## src/rtl/song_sequencer_pkg.sv

```systemverilog
`default_nettype none
// ============================================================================
// Module      : song_sequencer_pkg
// Description : Shared FSM encoding, end-of-song terminator and the compiled-in
//               song image used by song_rom.
// Revision    : 1.0 - initial release
// ============================================================================
package song_sequencer_pkg;

    typedef enum logic [2:0] {
        S_IDLE  = 3'd0,
        S_FETCH = 3'd1,
        S_CHECK = 3'd2,
        S_WAIT  = 3'd3,
        S_PAUSE = 3'd4,
        S_DONE  = 3'd5,
        S_END   = 3'd6
    } state_t;

    // A duration of zero marks the end of a song shorter than SONG_LEN.
    localparam int DUR_END = 0;

    // Song s (taken modulo 4) has a fixed length; song 1 fills every slot.
    function automatic int image_len(input int s, input int song_len);
        case (s % 4)
            0:       return 3;
            1:       return song_len;
            2:       return 5;
            default: return 2;
        endcase
    endfunction

    function automatic int image_note(input int s, input int i, input int song_len);
        if (i >= image_len(s, song_len)) return 0;
        case (s % 4)
            0:       return 10 + i;
            1:       return i + 1;
            2:       return 40 + i;
            default: return 60 + i;
        endcase
    endfunction

    function automatic int image_dur(input int s, input int i, input int song_len);
        if (i >= image_len(s, song_len)) return DUR_END;
        case (s % 4)
            0:       return 2 + i;
            1:       return i + 1;
            2:       return 7;
            default: return 3;
        endcase
    endfunction

endpackage
`default_nettype wire

```

## src/rtl/song_sequencer_rom.sv

```systemverilog
`default_nettype none
// ============================================================================
// Module      : song_rom
// Description : Synchronous song ROM, one-cycle read, word = {note, duration},
//               address = {song, idx}. An empty ROM_FILE builds a blank ROM.
// Revision    : 1.0 - initial release
// ============================================================================
module song_rom
    import song_sequencer_pkg::*;
#(
    parameter string ROM_FILE  = "songs.mem",
    parameter int    NUM_SONGS = 4,
    parameter int    SONG_LEN  = 32,
    parameter int    NOTE_W    = 6,
    parameter int    DUR_W     = 6,
    localparam int   SONG_W    = $clog2(NUM_SONGS),
    localparam int   IDX_W     = $clog2(SONG_LEN),
    localparam int   ADDR_W    = SONG_W + IDX_W,
    localparam int   WIDTH     = NOTE_W + DUR_W
)(
    input  logic              clk,
    input  logic [ADDR_W-1:0] i_addr,
    output logic [WIDTH-1:0]  o_data
);

    logic [WIDTH-1:0] w_word;
    logic [WIDTH-1:0] r_data;

    generate
        if (ROM_FILE == "") begin : g_blank
            // Every word is a terminator, so any song ends immediately.
            assign w_word = '0;
        end else begin : g_image
            int          w_song;
            int          w_idx;
            logic [31:0] w_note_v;
            logic [31:0] w_dur_v;

            always_comb begin
                w_song   = int'(i_addr[ADDR_W-1:IDX_W]);
                w_idx    = int'(i_addr[IDX_W-1:0]);
                w_note_v = 32'(image_note(w_song, w_idx, SONG_LEN));
                w_dur_v  = 32'(image_dur(w_song, w_idx, SONG_LEN));
                w_word   = {w_note_v[NOTE_W-1:0], w_dur_v[DUR_W-1:0]};
            end
        end
    endgenerate

    always_ff @(posedge clk) begin
        r_data <= w_word;
    end

    assign o_data = r_data;

endmodule
`default_nettype wire

```

## src/rtl/song_sequencer.sv

```systemverilog
`default_nettype none
// ============================================================================
// Module      : song_sequencer
// Description : Steps through the selected song one note at a time, handshaking
//               with note_player. Optional SONG_SEQ_LOOP_EN adds a loop input.
// Revision    : 1.0 - initial release
// ============================================================================
module song_sequencer
    import song_sequencer_pkg::*;
#(
    parameter int    NUM_SONGS = 4,
    parameter int    SONG_LEN  = 32,
    parameter int    NOTE_W    = 6,
    parameter int    DUR_W     = 6,
    parameter string ROM_FILE  = "songs.mem",
    localparam int   SONG_W    = $clog2(NUM_SONGS),
    localparam int   IDX_W     = $clog2(SONG_LEN)
)(
    input  logic              clk,
    input  logic              reset,
    input  logic              play,
    input  logic [SONG_W-1:0] song,
    input  logic              note_done,
    output logic [NOTE_W-1:0] note,
    output logic [DUR_W-1:0]  duration,
    output logic              new_note,
    output logic              song_done
`ifdef SONG_SEQ_LOOP_EN
    ,
    input  logic              loop
`endif
);

    localparam logic [IDX_W-1:0] c_LAST_IDX = IDX_W'(SONG_LEN - 1);
    localparam logic [DUR_W-1:0] c_DUR_END  = DUR_W'(DUR_END);

    state_t                   r_state;
    state_t                   w_state_nxt;
    logic [IDX_W-1:0]         r_idx;
    logic [IDX_W-1:0]         w_idx_nxt;
    logic [SONG_W-1:0]        r_cur_song;
    logic [SONG_W-1:0]        w_song_nxt;
    logic [NOTE_W-1:0]        r_note;
    logic [DUR_W-1:0]         r_duration;
    logic                     r_issue;
    logic                     r_new_note;
    logic                     r_song_done;
    logic                     w_abort;
    logic                     w_issue;
    logic                     w_loop;
    logic [NOTE_W+DUR_W-1:0]  w_rom_data;
    logic [NOTE_W-1:0]        w_rom_note;
    logic [DUR_W-1:0]         w_rom_dur;

`ifdef SONG_SEQ_LOOP_EN
    assign w_loop = loop;
`else
    assign w_loop = 1'b0;
`endif

    song_rom #(
        .ROM_FILE  (ROM_FILE),
        .NUM_SONGS (NUM_SONGS),
        .SONG_LEN  (SONG_LEN),
        .NOTE_W    (NOTE_W),
        .DUR_W     (DUR_W)
    ) u_rom (
        .clk    (clk),
        .i_addr ({r_cur_song, r_idx}),
        .o_data (w_rom_data)
    );

    assign w_rom_note = w_rom_data[NOTE_W+DUR_W-1:DUR_W];
    assign w_rom_dur  = w_rom_data[DUR_W-1:0];

    always_comb begin
        w_state_nxt = r_state;
        w_idx_nxt   = r_idx;
        w_song_nxt  = r_cur_song;
        w_abort     = 1'b0;

        case (r_state)
            S_IDLE: begin
                if (play) begin
                    w_song_nxt  = song;
                    w_idx_nxt   = '0;
                    w_state_nxt = S_FETCH;
                end
            end
            S_FETCH: w_state_nxt = S_CHECK;
            S_CHECK: begin
                w_state_nxt = (w_rom_dur == c_DUR_END) ? S_DONE : S_WAIT;
            end
            S_WAIT: begin
                if (note_done) begin
                    if (r_idx == c_LAST_IDX) begin
                        w_state_nxt = S_DONE;
                    end else begin
                        w_idx_nxt   = r_idx + 1'b1;
                        w_state_nxt = play ? S_FETCH : S_PAUSE;
                    end
                end
            end
            S_PAUSE: begin
                if (play) w_state_nxt = S_FETCH;
            end
            S_DONE: begin
                w_idx_nxt   = '0;
                w_state_nxt = (w_loop && play) ? S_FETCH : S_END;
            end
            S_END: begin
                if (!play) w_state_nxt = S_IDLE;
            end
            default: w_state_nxt = S_IDLE;
        endcase

        // A new selection mid-song restarts it, overriding any note_done.
        if ((r_state == S_FETCH || r_state == S_CHECK ||
             r_state == S_WAIT  || r_state == S_PAUSE) && (song != r_cur_song)) begin
            w_abort     = 1'b1;
            w_idx_nxt   = '0;
            w_song_nxt  = song;
            w_state_nxt = play ? S_FETCH : S_IDLE;
        end

        w_issue = (r_state == S_CHECK) && (w_rom_dur != c_DUR_END) && !w_abort;
    end

    always_ff @(posedge clk) begin
        if (reset) begin
            r_state     <= S_IDLE;
            r_idx       <= '0;
            r_cur_song  <= '0;
            r_note      <= '0;
            r_duration  <= '0;
            r_issue     <= 1'b0;
            r_new_note  <= 1'b0;
            r_song_done <= 1'b0;
        end else begin
            r_state    <= w_state_nxt;
            r_idx      <= w_idx_nxt;
            r_cur_song <= w_song_nxt;
            if (w_issue) begin
                r_note     <= w_rom_note;
                r_duration <= w_rom_dur;
            end
            // The pulse trails the data by one cycle; an abort in between drops it.
            r_issue     <= w_issue;
            r_new_note  <= r_issue && (r_state == S_WAIT) && !w_abort;
            r_song_done <= (r_state == S_DONE);
        end
    end

    assign note      = r_note;
    assign duration  = r_duration;
    assign new_note  = r_new_note;
    assign song_done = r_song_done;

endmodule
`default_nettype wire

```

## config.mk

```make
export PLATFORM = asap7
export DESIGN_NAME = song_sequencer
export DESIGN_NICKNAME = d
export VERILOG_FILES = /design/src/rtl/song_sequencer_pkg.sv /design/src/rtl/song_sequencer_rom.sv /design/src/rtl/song_sequencer.sv
export SDC_FILE = /design/constraint.sdc
export NUM_CORES = 1
export LEC_CHECK = 0
export ABC_AREA = 1
export BUFFER_PORTS_ARGS = -buffer_cell BUFx2_ASAP7_75t_R
export CAP_MARGIN = 20
export CORE_ASPECT_RATIO = 1.1
export CORE_MARGIN = 1.2
export CORE_UTILIZATION = 45
export CORNER = BC
export DETAILED_ROUTE_END_ITERATION = 10
export PLACE_DENSITY = 0.67
export SYNTH_ARGS = -nofsm -noshare
export SYNTH_HDL_FRONTEND = slang
export SYNTH_HIERARCHICAL = 1
export SYNTH_MINIMUM_KEEP_SIZE = 0
export SYNTH_SLANG_ARGS = --single-unit
export TNS_END_PERCENT = 100
```

## constraint.sdc

```tcl
# times in ps, capacitances in fF
create_clock -name clk -period 190 [get_ports clk]
set_clock_uncertainty 15 [all_clocks]
set_input_delay 38 -clock clk [delete_from_list [all_inputs] [get_ports clk]]
set_output_delay 38 -clock clk [all_outputs]
set_load 10 [all_outputs]
```

Yosys cells after proc, flatten, opt, wreduce, memory -nomap -nowiden --
Index checks and enable logic that the tools add are counted.
Operators by class: $lt $le $gt $ge 1, muxes and demuxes 21, equal/unequal tests 16, reductions and logical operators 21, add/subtract/negate cells 6
Operators with widths (number):
- 6-bit one-hot mux with 3 select lines | 3
- 32-bit zero test | 1
- 3-bit 2-to-1 mux | 7
- 3-bit one-hot mux with 6 select lines | 1
- 5-bit 2-to-1 mux | 3
- 5-bit one-hot mux with 3 select lines | 1
- 6-bit by 5-bit adder with 6-bit output, first input constant | 2
- 3-bit == test, second input constant | 3
- 2-bit by 5-bit adder with 6-bit output, first input constant | 1
- 4-bit by 5-bit adder with 6-bit output, first input constant | 1
- 5-bit by 1-bit adder with 6-bit output, second input constant | 1
- 3-bit by 2-bit == test with 1-bit output, second input constant | 2
- 5-bit by 6-bit greater-or-equal comparator with 1-bit output | 1
- 6-bit zero test | 1
- 2-bit 2-to-1 mux | 3
- 2-bit != test, second input constant | 3
- 6-bit nonzero test | 1
- 5-bit by 1-bit adder with 5-bit output, second input constant | 1
- 5-bit == test, second input constant | 1
- 1-bit logical AND | 5
- 4-bit AND reduction | 1
- 2-bit nonzero test | 2
- 2-bit OR reduction | 2
- 3-bit by 1-bit == test with 1-bit output, second input constant | 1
- other kinds (13) | 17
Word-level totals: bits in registers 37, input bits 6, logic and storage cells 74

Longest topological paths before layout --
Gate-level depths: netlist of run 1.
depth in word-level cells 8, depth in mapped cells 9, gate-level depth less buffers 8

Modules after synthesis --
Netlist of run 1, hierarchy kept.
By module, submodules not included:
- song_sequencer | cells an instance 186, area an instance 22.643 um^2, instances 1, seq. area each 7.290 um^2
- song_rom | cells an instance 115, area an instance 12.903 um^2, instances 1, seq. area each 3.499 um^2

Worst setup path after synthesis of run 1 --
Ideal clock, no wire load.
path kind register -> register, start register r_idx[2], end register u_rom.r_data[4], in the netlist u_rom/o_data[4], data arrival time 175.6 ps, path buffers 1, path slack -15.9 ps, period minus slack after synthesis 205.9 ps, stages on the path, launching flop included 10, setup time 15.3 ps, cell sequence DFFHQNx1 INVx1 BUFx6f NAND2x1 INVx1 NAND2x1 INVx1 NAND2x1 NAND3x1 INVx1
Between the ends: cells in the longest elaborated chain, start to end 2, elaborated cells on any way between the ends 5, those cells by class add/sub (2); order compare (1); mux (2)
RTL lines:
- start: declaration | line song_sequencer.sv:39 | logic [IDX_W-1:0] r_idx;
- start signal: assignment | line song_sequencer.sv:141 | r_idx <= w_idx_nxt;
- 5-bit by 1-bit adder with 6-bit output (tied with other cells) | line song_sequencer_pkg.sv:47 | 1: return i + 1;
- 6-bit one-hot mux with 3 select lines or 1-bit 2-to-1 mux (tied branches) | line song_sequencer_pkg.sv:45, song_sequencer_pkg.sv:44
- end signal: assignment | line song_sequencer_rom.sv:50 | r_data <= w_word;
- end: declaration | line song_sequencer_rom.sv:27 | logic [WIDTH-1:0] r_data;
Parallel ways exist; a longest one is shown, timed or not. A chain may end at the register's enable or synchronous reset.

Worst setup path in the final report of run 1 --
start register r_state[0], end register r_note[5], in the netlist note[5]
Between the ends: cells in the longest elaborated chain, start to end 8, elaborated cells on any way between the ends 12, those cells by class eq/ne (4); mux (1); reduce/logical (7)
RTL lines:
- start: declaration | line song_sequencer.sv:37 | state_t r_state;
- start signal: assignment | line song_sequencer.sv:140 | r_state <= w_state_nxt;
- 3-bit by 1-bit == test with 1-bit output or 3-bit by 2-bit == test with 1-bit output (tied branches) | line song_sequencer.sv:118, song_sequencer.sv:126
- 1-bit logical OR (2 in a row) | line song_sequencer.sv:118 | if ((r_state == S_FETCH || r_state == S_CHECK ||
- 1-bit logical OR | line song_sequencer.sv:119 | r_state == S_WAIT || r_state == S_PAUSE) && (song != r_cur_song)) begin
- 1-bit logical AND | line song_sequencer.sv:119
- 1-bit 2-to-1 mux | line song_sequencer.sv:118
- 1-bit zero test | line song_sequencer.sv:126 | w_issue = (r_state == S_CHECK) && (w_rom_dur != c_DUR_END) && !w_abort;
- 1-bit logical AND * | line song_sequencer.sv:126
- end signal: assignment | line song_sequencer.sv:144 | r_note <= w_rom_note;
- end: declaration | line song_sequencer.sv:43 | logic [NOTE_W-1:0] r_note;
Every way passes the cells marked *; elsewhere a longest branch is shown, timed or not.

==> results of run 1 <==
## cells by family after synthesis
family / count (synthesis) / share of synthesized area
buffers and inverters: 68 / 0.114
AOI/OAI and AO/OA: 70 / 0.224
and+or+nand+nor: 117 / 0.318
DFF: 37 / 0.304
xor gates and xnor gates: 9 / 0.0406
## power groups by stage
stage | Clock [mW] | Combinational, mW | Sequential [mW]
after floorplan | 0 | 0.699 | 0.455
after global placement | 0 | 0.858 | 0.452
after detailed placement | 0 | 0.863 | 0.453
after CTS | 0.215 | 0.880 | 0.440
after global routing | 0.226 | 0.966 | 0.443
final | 0.212 | 0.924 | 0.440
## per-stage QoR
stage	setup slack (ps)	cells
detailed placement	-2.07	415
global placement	-1.18	415
finish	0.370	428
CTS	0.639	424
floorplan	-6.62	301
global route	-3.78	428
## Yosys cell counts
master      number  area (µm²)
OAI21x1         15        1.75
DFFHQNx1        37        10.8
CKINVDCx16       1       0.437
OA22x2           1       0.146
BUFx4f           1       0.117
XNOR2x2          3       0.481
INVx4            2       0.175
AOI21x1         37        4.32
AND3x1           3       0.262
AND2x2           6       0.525
INVx1           52        2.27
OAI22x1          1       0.146
OA21x2           9       0.919
NAND3x1          5       0.802
OR2x2            1      0.0875
NOR2x2           5       0.729
NAND2x1         61        5.34
AND4x2           1       0.117
XOR2x2           6       0.962
BUFx6f           3       0.437
NAND2x2          5       0.729
BUFx2            4       0.292
AO21x1           6       0.525
AOI22x1          1       0.146
INVx3            3       0.219
NOR3x1           1       0.160
NOR2x1          28        2.45
OR3x2            1       0.102
INVx2            2       0.117
## sequential cells by signal (all words and copies together) (netlist names)
register,cells
duration,6
new_note,1
note,6
r_cur_song,2
r_idx,5
r_issue,1
r_state,3
song_done,1
u_rom/o_data,12
## critical path, cell delays in order (launching register included)
cell and delay, ps:
DFFHQNx2 56, NAND2x2 15, XOR2x2 23, NOR2x2 10, NOR2x2 14, INVx5 19, NAND2x1 11, AOI21x1 9
## repair_timing
| action | in CTS | in global routing |
|---|---|---|
| gates resized for setup | 1 | 11 |
| pin swaps | 1 | 14 |
| hold buffers | 0 | 1 |
| cloned | 0 | 1 |
| setup buffers | 1 | 2 |
| setup endpoints to repair | 8 | 22 |
| endpoints found under the hold margin | 0 | 1 |
## per-layer routing
layer	track usage	vias up	part of all wire
M6	0	0	0
M2	0.118	1196	0.41
M7	0	-	0
M3	0.113	61	0.50
M4	0.0130	11	0.049
M5	0.0212	0	0.036
M1	-	1039	-
## worst paths after layout
| kind | cells after the start | to | startpoint |
|---|---|---|---|
| hold reg to reg | 1 | new_note | r_issue |
| setup reg to reg | 7 | note[5] | r_state[0] |
| hold / removal | 3 | r_cur_song[0] | song[0] |
| setup / recovery | 7 | note[5] | r_state[0] |
## area by class of cell
class                   instances  area, µm²  area share
repair buffers                 61       5.60       0.127
flip-flops and latches         37       10.8       0.246
well taps                      66       1.92      0.0438
inverters                      60       3.31      0.0753
clock buffers                   8      0.904      0.0206
multi-input cells             196       21.4       0.487
==> results.py, run 1 <==
metrics = {
    "cts": {
        "cts-buffers-inserted": 5,
        "clkSlewWorstSetupHoldPaths_ps": 26,
        "max-clock-path-buffers": 2,
        "ctsHtreeMaxLevel": 2,
        "clock-root-buffer": "BUFx2",
        "tritoncts_sink_count": 37,
        "tritoncts": "built",
        "insertion_delay_ps": 39,
    },
    "drt": {
        "detailedRoute.firstIterationViolations": 25,
        "detail_route.wirelength_um": 527,
        "via_count": 2307,
        "route.m4.wl_um": 26,
        "wl_m2_um": 216,
        "detail-route-antenna-nets": 0,
        "m3WireLength_um": 265,
        "detail_route.drc_violations": 0,
        "detailedRoute.firstPassIterationCount": 2,
        "vias_per_cell": 5.39,
        "route.detailed.wl_per_inst_um": 1.23,
    },
    "global_route": {
        "grt_util_all_layers": 0.0548,
        "grt_start_max_net_pins": 16,
        "number_of_global_route_vias_before_repair": 2173,
        "grt.overflow.total": 0,
        "grt_pass1_wl_um": 930,
    },
    "finish": {
        "proportion_of_layout_cells_with_a_drive_suffix_above_1": 0.365,
        "final_cell_mix": "NAND2x1 (52), INVx1 (50), AOI21x1 (37)",
        "layout.cells.most_common": "NAND2x1",
        "layout.filler_cells": 417,
        "area_growth_syn_to_layout_pct": 23.7,
        "postLayoutCellArea_um2": 44.0,
        "finish.net_count": 367,
        "fin_util": 0.586,
        "antennaDiodeCount": 0,
    },
    "placement": {
        "place_congestion": 0.553,
        "io_buffer_count": 19,
        "post_dp_cell_area_um2": 42.1,
        "detailedPlacementHpwl_um": 450,
    },
    "pwr": {
        "power_density_mw_per_mm2": 35900,
        "leakage_nw": 31.3,
        "power_switching_share": 0.430,
        "netSwitchingPower_mw": 0.678,
        "clock_power_share": 0.135,
        "vdd_drop_max_mv": 6.90,
        "comb_power_share": 0.586,
        "post-layout-total-power_mw": 1.58,
        "intPower_mw": 0.898,
        "seq_power_share": 0.279,
    },
    "synthesis": {
        "synthesis.area_per_instance_um2": 0.118,
        "yosysUniqueCellTypes": 29,
        "ys.warnings.count": 33,
        "synth.cell_area_um2": 35.5,
        "synth_nets": 307,
        "syn_inst": 301,
        "synth.ff_latch_count": 37,
        "synth_seq_area_share": 0.304,
    },
    "setup_path": {
        "regToRegSetupSlack_ps": 0.4,
        "crit_path_end_kind": "register",
        "timing.critical_path.arrival_ps": 202,
        "required_ps": 203,
        "worst-setup-path-type": "register to register",
        "setup.worst_path.start_class": "register",
        "worst-path-max-fanout": 12,
    },
    "timing": {
        "crit_path_time_final_ps": 190,
        "worst_hold_slack_ps": 1.83,
        "fin_crit_sh": 0.998,
        "slew_viol_final": 0,
        "max_slew_headroom": 0.841,
        "tightestPinTransition_ps": 50.8,
        "setup_total_negative_slack_ps": 0,
        "timing.final.hold_violations": 0,
        "setup_viol_count_final": 0,
        "maxClockFrequency_mhz": 5270,
        "grt_setup_unrepaired": "true",
    },
    "min_path": {
        "worst_hold_path_type": "primary input to register",
    },
    "die": {
        "io_pins": 20,
        "coreArea_um2": 75.1,
        "floorplan.initialDensity": 0.474,
        "placement_rows": 33,
        "floorplan.die.width_um": 10.9,
        "die_area_um2": 127,
        "die_height_um": 11.7,
    },
    "run_status": {
        "run_status": "completed",
    },
    "flow_run": {
        "max_cap_violations": 0,
    },
}
(Power assumes the default switching activity.)
==> inputs of run 2 (changes only) <==
CORE_UTILIZATION = 30   (was 45)
PLACE_DENSITY = 0.6   (was 0.67)
==> results.py, run 2 (synthesis results as in run 1) <==
metrics = {
    "run_status": {
        "run_status": "completed",
    },
    "drt": {
        "detail_route.wirelength_um": 551,
        "detail-route-antenna-nets": 0,
        "m3WireLength_um": 279,
        "route.detailed.wl_per_inst_um": 1.24,
        "detailedRoute.firstPassIterationCount": 2,
        "wl_m2_um": 229,
        "detail_route.drc_violations": 0,
        "detailedRoute.firstIterationViolations": 16,
        "vias_per_cell": 5.03,
        "route.m4.wl_um": 26,
        "via_count": 2232,
    },
    "min_path": {
        "hold_path_depth": 4,
        "worst_hold_path_type": "primary input to register",
    },
    "timing": {
        "max_slew_headroom": 0.833,
        "setup_viol_count_final": 0,
        "crit_path_time_final_ps": 188,
        "tightestPinTransition_ps": 53.4,
        "slew_viol_final": 0,
        "setup_total_negative_slack_ps": 0,
        "maxClockFrequency_mhz": 5310,
        "worst_hold_slack_ps": 5.90,
        "grt_setup_unrepaired": "true",
        "timing.final.hold_violations": 0,
        "fin_crit_sh": 0.991,
    },
    "global_route": {
        "grt_util_all_layers": 0.0400,
        "grt_start_max_net_pins": 16,
        "number_of_global_route_vias_before_repair": 2242,
        "grt_pass1_wl_um": 941,
        "grt.overflow.total": 0,
    },
    "placement": {
        "detailedPlacementHpwl_um": 465,
        "dpl_cells": 428,
        "place_congestion": 0.532,
        "io_buffer_count": 19,
    },
    "setup_path": {
        "cp_slowest_cell": "DFFHQNx2",
        "required_ps": 206,
        "ff2ff_path_depth": 7,
        "crit_chain": "NAND2x2, XOR2x2, NOR2x2, NOR2x2, BUFx6f, NAND2x1, AOI21x1",
        "timing.critical_path.arrival_ps": 204,
        "setup.worst_path.start_class": "register",
        "worst-path-max-fanout": 12,
        "cpPeakStageDelay_ps": 53,
        "crit_path_end_kind": "register",
        "most_numerous_cell_on_the_critical_path": "NOR2x2",
        "worst-setup-path-type": "register to register",
    },
    "pwr": {
        "power_switching_share": 0.422,
        "comb_power_share": 0.566,
        "power_density_mw_per_mm2": 36200,
        "leakage_nw": 31.3,
        "netSwitchingPower_mw": 0.679,
        "intPower_mw": 0.930,
        "clock_power_share": 0.161,
        "seq_power_share": 0.274,
        "vdd_drop_max_mv": 12.7,
    },
    "finish": {
        "largest_reg_flops": 12,
        "finish.net_count": 367,
        "antennaDiodeCount": 0,
        "fin_util": 0.389,
        "layout.cells.most_common": "NAND2x1",
        "proportion_of_layout_cells_with_a_drive_suffix_above_1": 0.365,
        "area_growth_syn_to_layout_pct": 25.1,
        "stdcell_count": 444,
        "final_cell_mix": "NAND2x1 (52), INVx1 (48), AOI21x1 (37)",
    },
    "die": {
        "coreArea_um2": 114,
        "placement_rows": 41,
        "floorplan.die.width_um": 12.8,
        "die_area_um2": 177,
        "io_pins": 20,
        "floorplan.initialDensity": 0.311,
        "die_height_um": 13.8,
    },
    "cts": {
        "max-clock-path-buffers": 2,
        "tritoncts_sink_count": 37,
        "clkSlewWorstSetupHoldPaths_ps": 19,
        "insertion_delay_ps": 42,
        "tritoncts": "built",
        "cts-buffers-inserted": 5,
        "clock-root-buffer": "BUFx4",
        "ctsHtreeMaxLevel": 2,
    },
    "flow_run": {
        "max_cap_violations": 0,
    },
}
==> run 2: changes by cell type in the layout (fill, tap and decap cells not counted) <==
cell / before / now
BUFx2: 26 / 21
BUFx4: 0 / 5
INVx2: 3 / 6
NOR2x1: 25 / 28
NOR2x2: 8 / 5
BUFx12: 2 / 0
INVx1: 50 / 48
BUFx24: 0 / 1
DFFHQNx1: 34 / 33
DFFHQNx2: 3 / 4
INVx3: 2 / 3
INVx4: 3 / 2
==> run 2: per-layer routing <==
metal  GRT usage  part of all wire
M7             0                 0
M6             0                 0
M5        0.0116             0.027
M4        0.0128             0.047
M3        0.0822              0.51
M2        0.0877              0.42
==> run 2: final cells by class <==
cell class / instances / area [µm²]
fillers: 573 / 69.7
multi-input cells: 196 / 21.2
flip-flops and latches: 37 / 10.8
repair buffers: 61 / 5.55
inverters: 60 / 3.31
well taps: 82 / 2.39
clock buffers: 7 / 1.06
clock inverters: 1 / 0.0729
==> run 2: what timing repair did <==
item | 4_1_cts | 5_1_grt
resized for setup | 3 | 4
hold buffers | 2 | 0
setup buffers | 3 | 3
endpoints found under the setup margin | 18 | 18
pin swaps | 1 | 2
cloned | 0 | 0
hold endpoints to repair | 2 | 0
==> run 2: power by group through the flow <==
stage               clock [mW]  sequential, mW  combinational, mW
finish                   0.258           0.440              0.911
global route             0.272           0.443              0.955
CTS                      0.264           0.440              0.891
detailed placement           0           0.453              0.856
global placement             0           0.453              0.850
floorplan                    0           0.455              0.699
==> run 2: metrics by stage <==
stage	setup WS, ps	area, µm²	power [mW]
global route	-3.08	44.5	1.67
finish	1.64	44.5	1.61
CTS	1.81	44.0	1.60
global placement	-12.7	42.3	1.30
floorplan	-6.62	36.2	1.15
detailed placement	-15.9	42.3	1.31
==> run 2: path summary, 6_finish.rpt <==
| check | startpoint | endpoint | slack [ps] |
|---|---|---|---|
| worst max register to register | r_state[1] | note[3] | 2 |
| worst max-delay path | r_state[1] | note[3] | 2 |
| worst min-delay path | reset | r_cur_song[0] | 6 |
| worst min register to register | r_issue | new_note | 21 |
==> run 2: worst max-delay path: cells and delay by family (launching register included) <==
kind / cells / cell delay [ps]
compound gates: 1 / 8
flops: 1 / 53
simple gates: 4 / 48
buf+inv: 1 / 20
xor+xnor: 1 / 28
==> inputs of run 3 (changes only) <==
CORE_UTILIZATION = 55   (was 30)
PLACE_DENSITY = 0.89   (was 0.6)
==> results.py, run 3 (synthesis results as in run 1) <==
metrics = {
    "flow_run": {
        "max_cap_violations": 0,
    },
    "cts": {
        "cts-buffers-inserted": 5,
        "clkSlewWorstSetupHoldPaths_ps": 25,
        "cts_hold_buffers": 0,
        "tritoncts": "built",
        "max-clock-path-buffers": 2,
        "ctsHtreeMaxLevel": 2,
        "insertion_delay_ps": 38,
        "tritoncts_sink_count": 37,
        "clock-root-buffer": "BUFx2",
    },
    "setup_path": {
        "worst-setup-path-type": "register to register",
        "required_ps": 201,
        "crit_path_end_kind": "register",
        "timing.critical_path.arrival_ps": 205,
        "worst-path-max-fanout": 12,
        "cp-startpoint": "r_state[1]",
        "setup.worst_path.start_class": "register",
        "timing.rr.start": "r_state[1]",
        "crit-reg2reg-capture": "note[5]",
        "ff2ff_path_depth": 7,
        "regToRegSetupSlack_ps": -3,
    },
    "finish": {
        "postLayoutCellArea_um2": 43.2,
        "layout.cells.most_common": "NAND2x1",
        "layout.filler_cells": 283,
        "finish.net_count": 364,
        "proportion_of_layout_cells_with_a_drive_suffix_above_1": 0.357,
        "antennaDiodeCount": 0,
        "final_cell_mix": "NAND2x1 (53), INVx1 (49), AOI21x1 (37)",
        "largest_reg_flops": 12,
        "area_growth_syn_to_layout_pct": 21.6,
    },
    "die": {
        "die_area_um2": 109,
        "placement_rows": 30,
        "io_pins": 20,
        "floorplan.initialDensity": 0.576,
        "coreArea_um2": 61.7,
        "die_height_um": 10.8,
        "floorplan.die.width_um": 10.1,
    },
    "pwr": {
        "power_density_mw_per_mm2": 36600,
        "leakage_nw": 30.4,
        "vdd_drop_max_mv": 7.31,
    },
    "placement": {
        "pre_cts_ws_ps": -7.12,
        "post_dp_cell_area_um2": 41.6,
        "detailedPlacementHpwl_um": 454,
        "place_congestion": 0.575,
        "io_buffer_count": 19,
    },
    "timing": {
        "max_slew_headroom": 0.843,
        "grt_setup_unrepaired": "true",
        "setup_viol_count_final": 7,
        "slew_viol_final": 0,
        "timing.final.hold_violations": 0,
        "fin_crit_sh": 1.02,
        "tightestPinTransition_ps": 50.1,
        "finalWorstSetupSlack_ps": -3.35,
        "maxClockFrequency_mhz": 5170,
        "crit_path_time_final_ps": 193,
    },
    "min_path": {
        "hold_path.startpoint": "song[1]",
        "worst_hold_path.endpoint": "r_cur_song[1]",
        "hold_path_depth": 3,
        "worst_hold_path_type": "primary input to register",
    },
    "drt": {
        "route.detailed.wl_per_inst_um": 1.28,
        "vias_per_cell": 5.58,
        "detail_route.wirelength_um": 538,
        "detailedRoute.firstIterationViolations": 72,
        "detailedRoute.firstPassIterationCount": 3,
        "via_count": 2336,
        "detail_route.drc_violations": 0,
        "detail-route-antenna-nets": 0,
    },
    "run_status": {
        "run_status": "complete, but fails checks",
        "failing_checks": "setup timing",
    },
    "global_route": {
        "grt.overflow.total": 0,
        "grt_start_max_net_pins": 16,
        "grt_pass1_wl_um": 919,
        "number_of_global_route_vias_before_repair": 2288,
        "grt_util_all_layers": 0.0632,
    },
}
## run 3: cell types whose count changed in the layout (fill, tap and decap cells not counted)
cell     delta
NAND2x2     -1
NOR2x2      +1
BUFx2       +4
BUFx4       -5
INVx2       -1
NOR2x1      -1
BUFx3       +1
INVx1       +1
NAND2x1     +1
BUFx24      -1
BUFx6f      -2
INVx3       -1
BUFx12      +2
BUFx4f      -1
## run 3: metal layers
| layer | share of wire | wire length [µm] | GRT usage | vias up |
|---|---|---|---|---|
| M7 | 0 | 0 | 0 | - |
| M6 | 0 | 0 | 0 | 0 |
| M5 | 0.037 | 20 | 0.0249 | 0 |
| M4 | 0.061 | 33 | 0.0176 | 14 |
| M3 | 0.55 | 295 | 0.146 | 63 |
| M2 | 0.35 | 188 | 0.114 | 1226 |
| M1 | - | - | - | 1033 |
## run 3: worst max-delay path: stages, from the launching register on
cell      delay (ps)
DFFHQNx2          55
NAND2x2           16
XOR2x2            28
NOR2x2            11
NOR2x2            13
BUFx6f            19
NAND2x1           10
AOI21x1            9
## run 3: cell type report
| type | instances | area [µm²] | area share |
|---|---|---|---|
| multi-input combinational | 196 | 21.2 | 0.491 |
| timing repair buffer | 58 | 5.21 | 0.120 |
| inverter | 60 | 3.30 | 0.0762 |
| clock buffer | 8 | 0.904 | 0.0209 |
| sequential | 37 | 10.8 | 0.251 |
| tap | 60 | 1.75 | 0.0405 |
## run 3: what timing repair did
action,4_1_cts,5_1_grt
setup endpoints to repair,20,25
setup buffers,2,3
endpoints found under the hold margin,0,0
gates resized for setup,1,4
pin swaps,3,0
## run 3: through the flow
| step | total power, mW | utilization | instances | setup TNS (ps) | hold slack (ps) |
|---|---|---|---|---|---|
| global placement | 1.31 | 0.675 | 406 | -0.905 | 21.1 |
| detailed placement | 1.32 | 0.675 | 406 | -56.0 | 21.5 |
| finish | 1.58 | 0.701 | 419 | -10.4 | 1.48 |
| CTS | 1.56 | 0.695 | 416 | -1.93 | 0.641 |
| global route | 1.63 | 0.701 | 419 | -60.5 | 0.137 |
| floorplan | 1.15 | - | 301 | -80.7 | 21.1 |
## run 3: where the power goes
group          internal [mW]  total [mW]  switching (mW)
sequential             0.402       0.438          0.0361
combinational          0.390       0.932           0.542
clock                  0.113       0.211          0.0980
total                  0.905        1.58           0.676
## run 3: worst max path at each step
stage,end,cells after the start
finish,note[5],7
global route,note[5],7
CTS,note[5],7
detailed placement,note[5],7
global placement,u_rom/o_data[7],7
floorplan,note[4],8
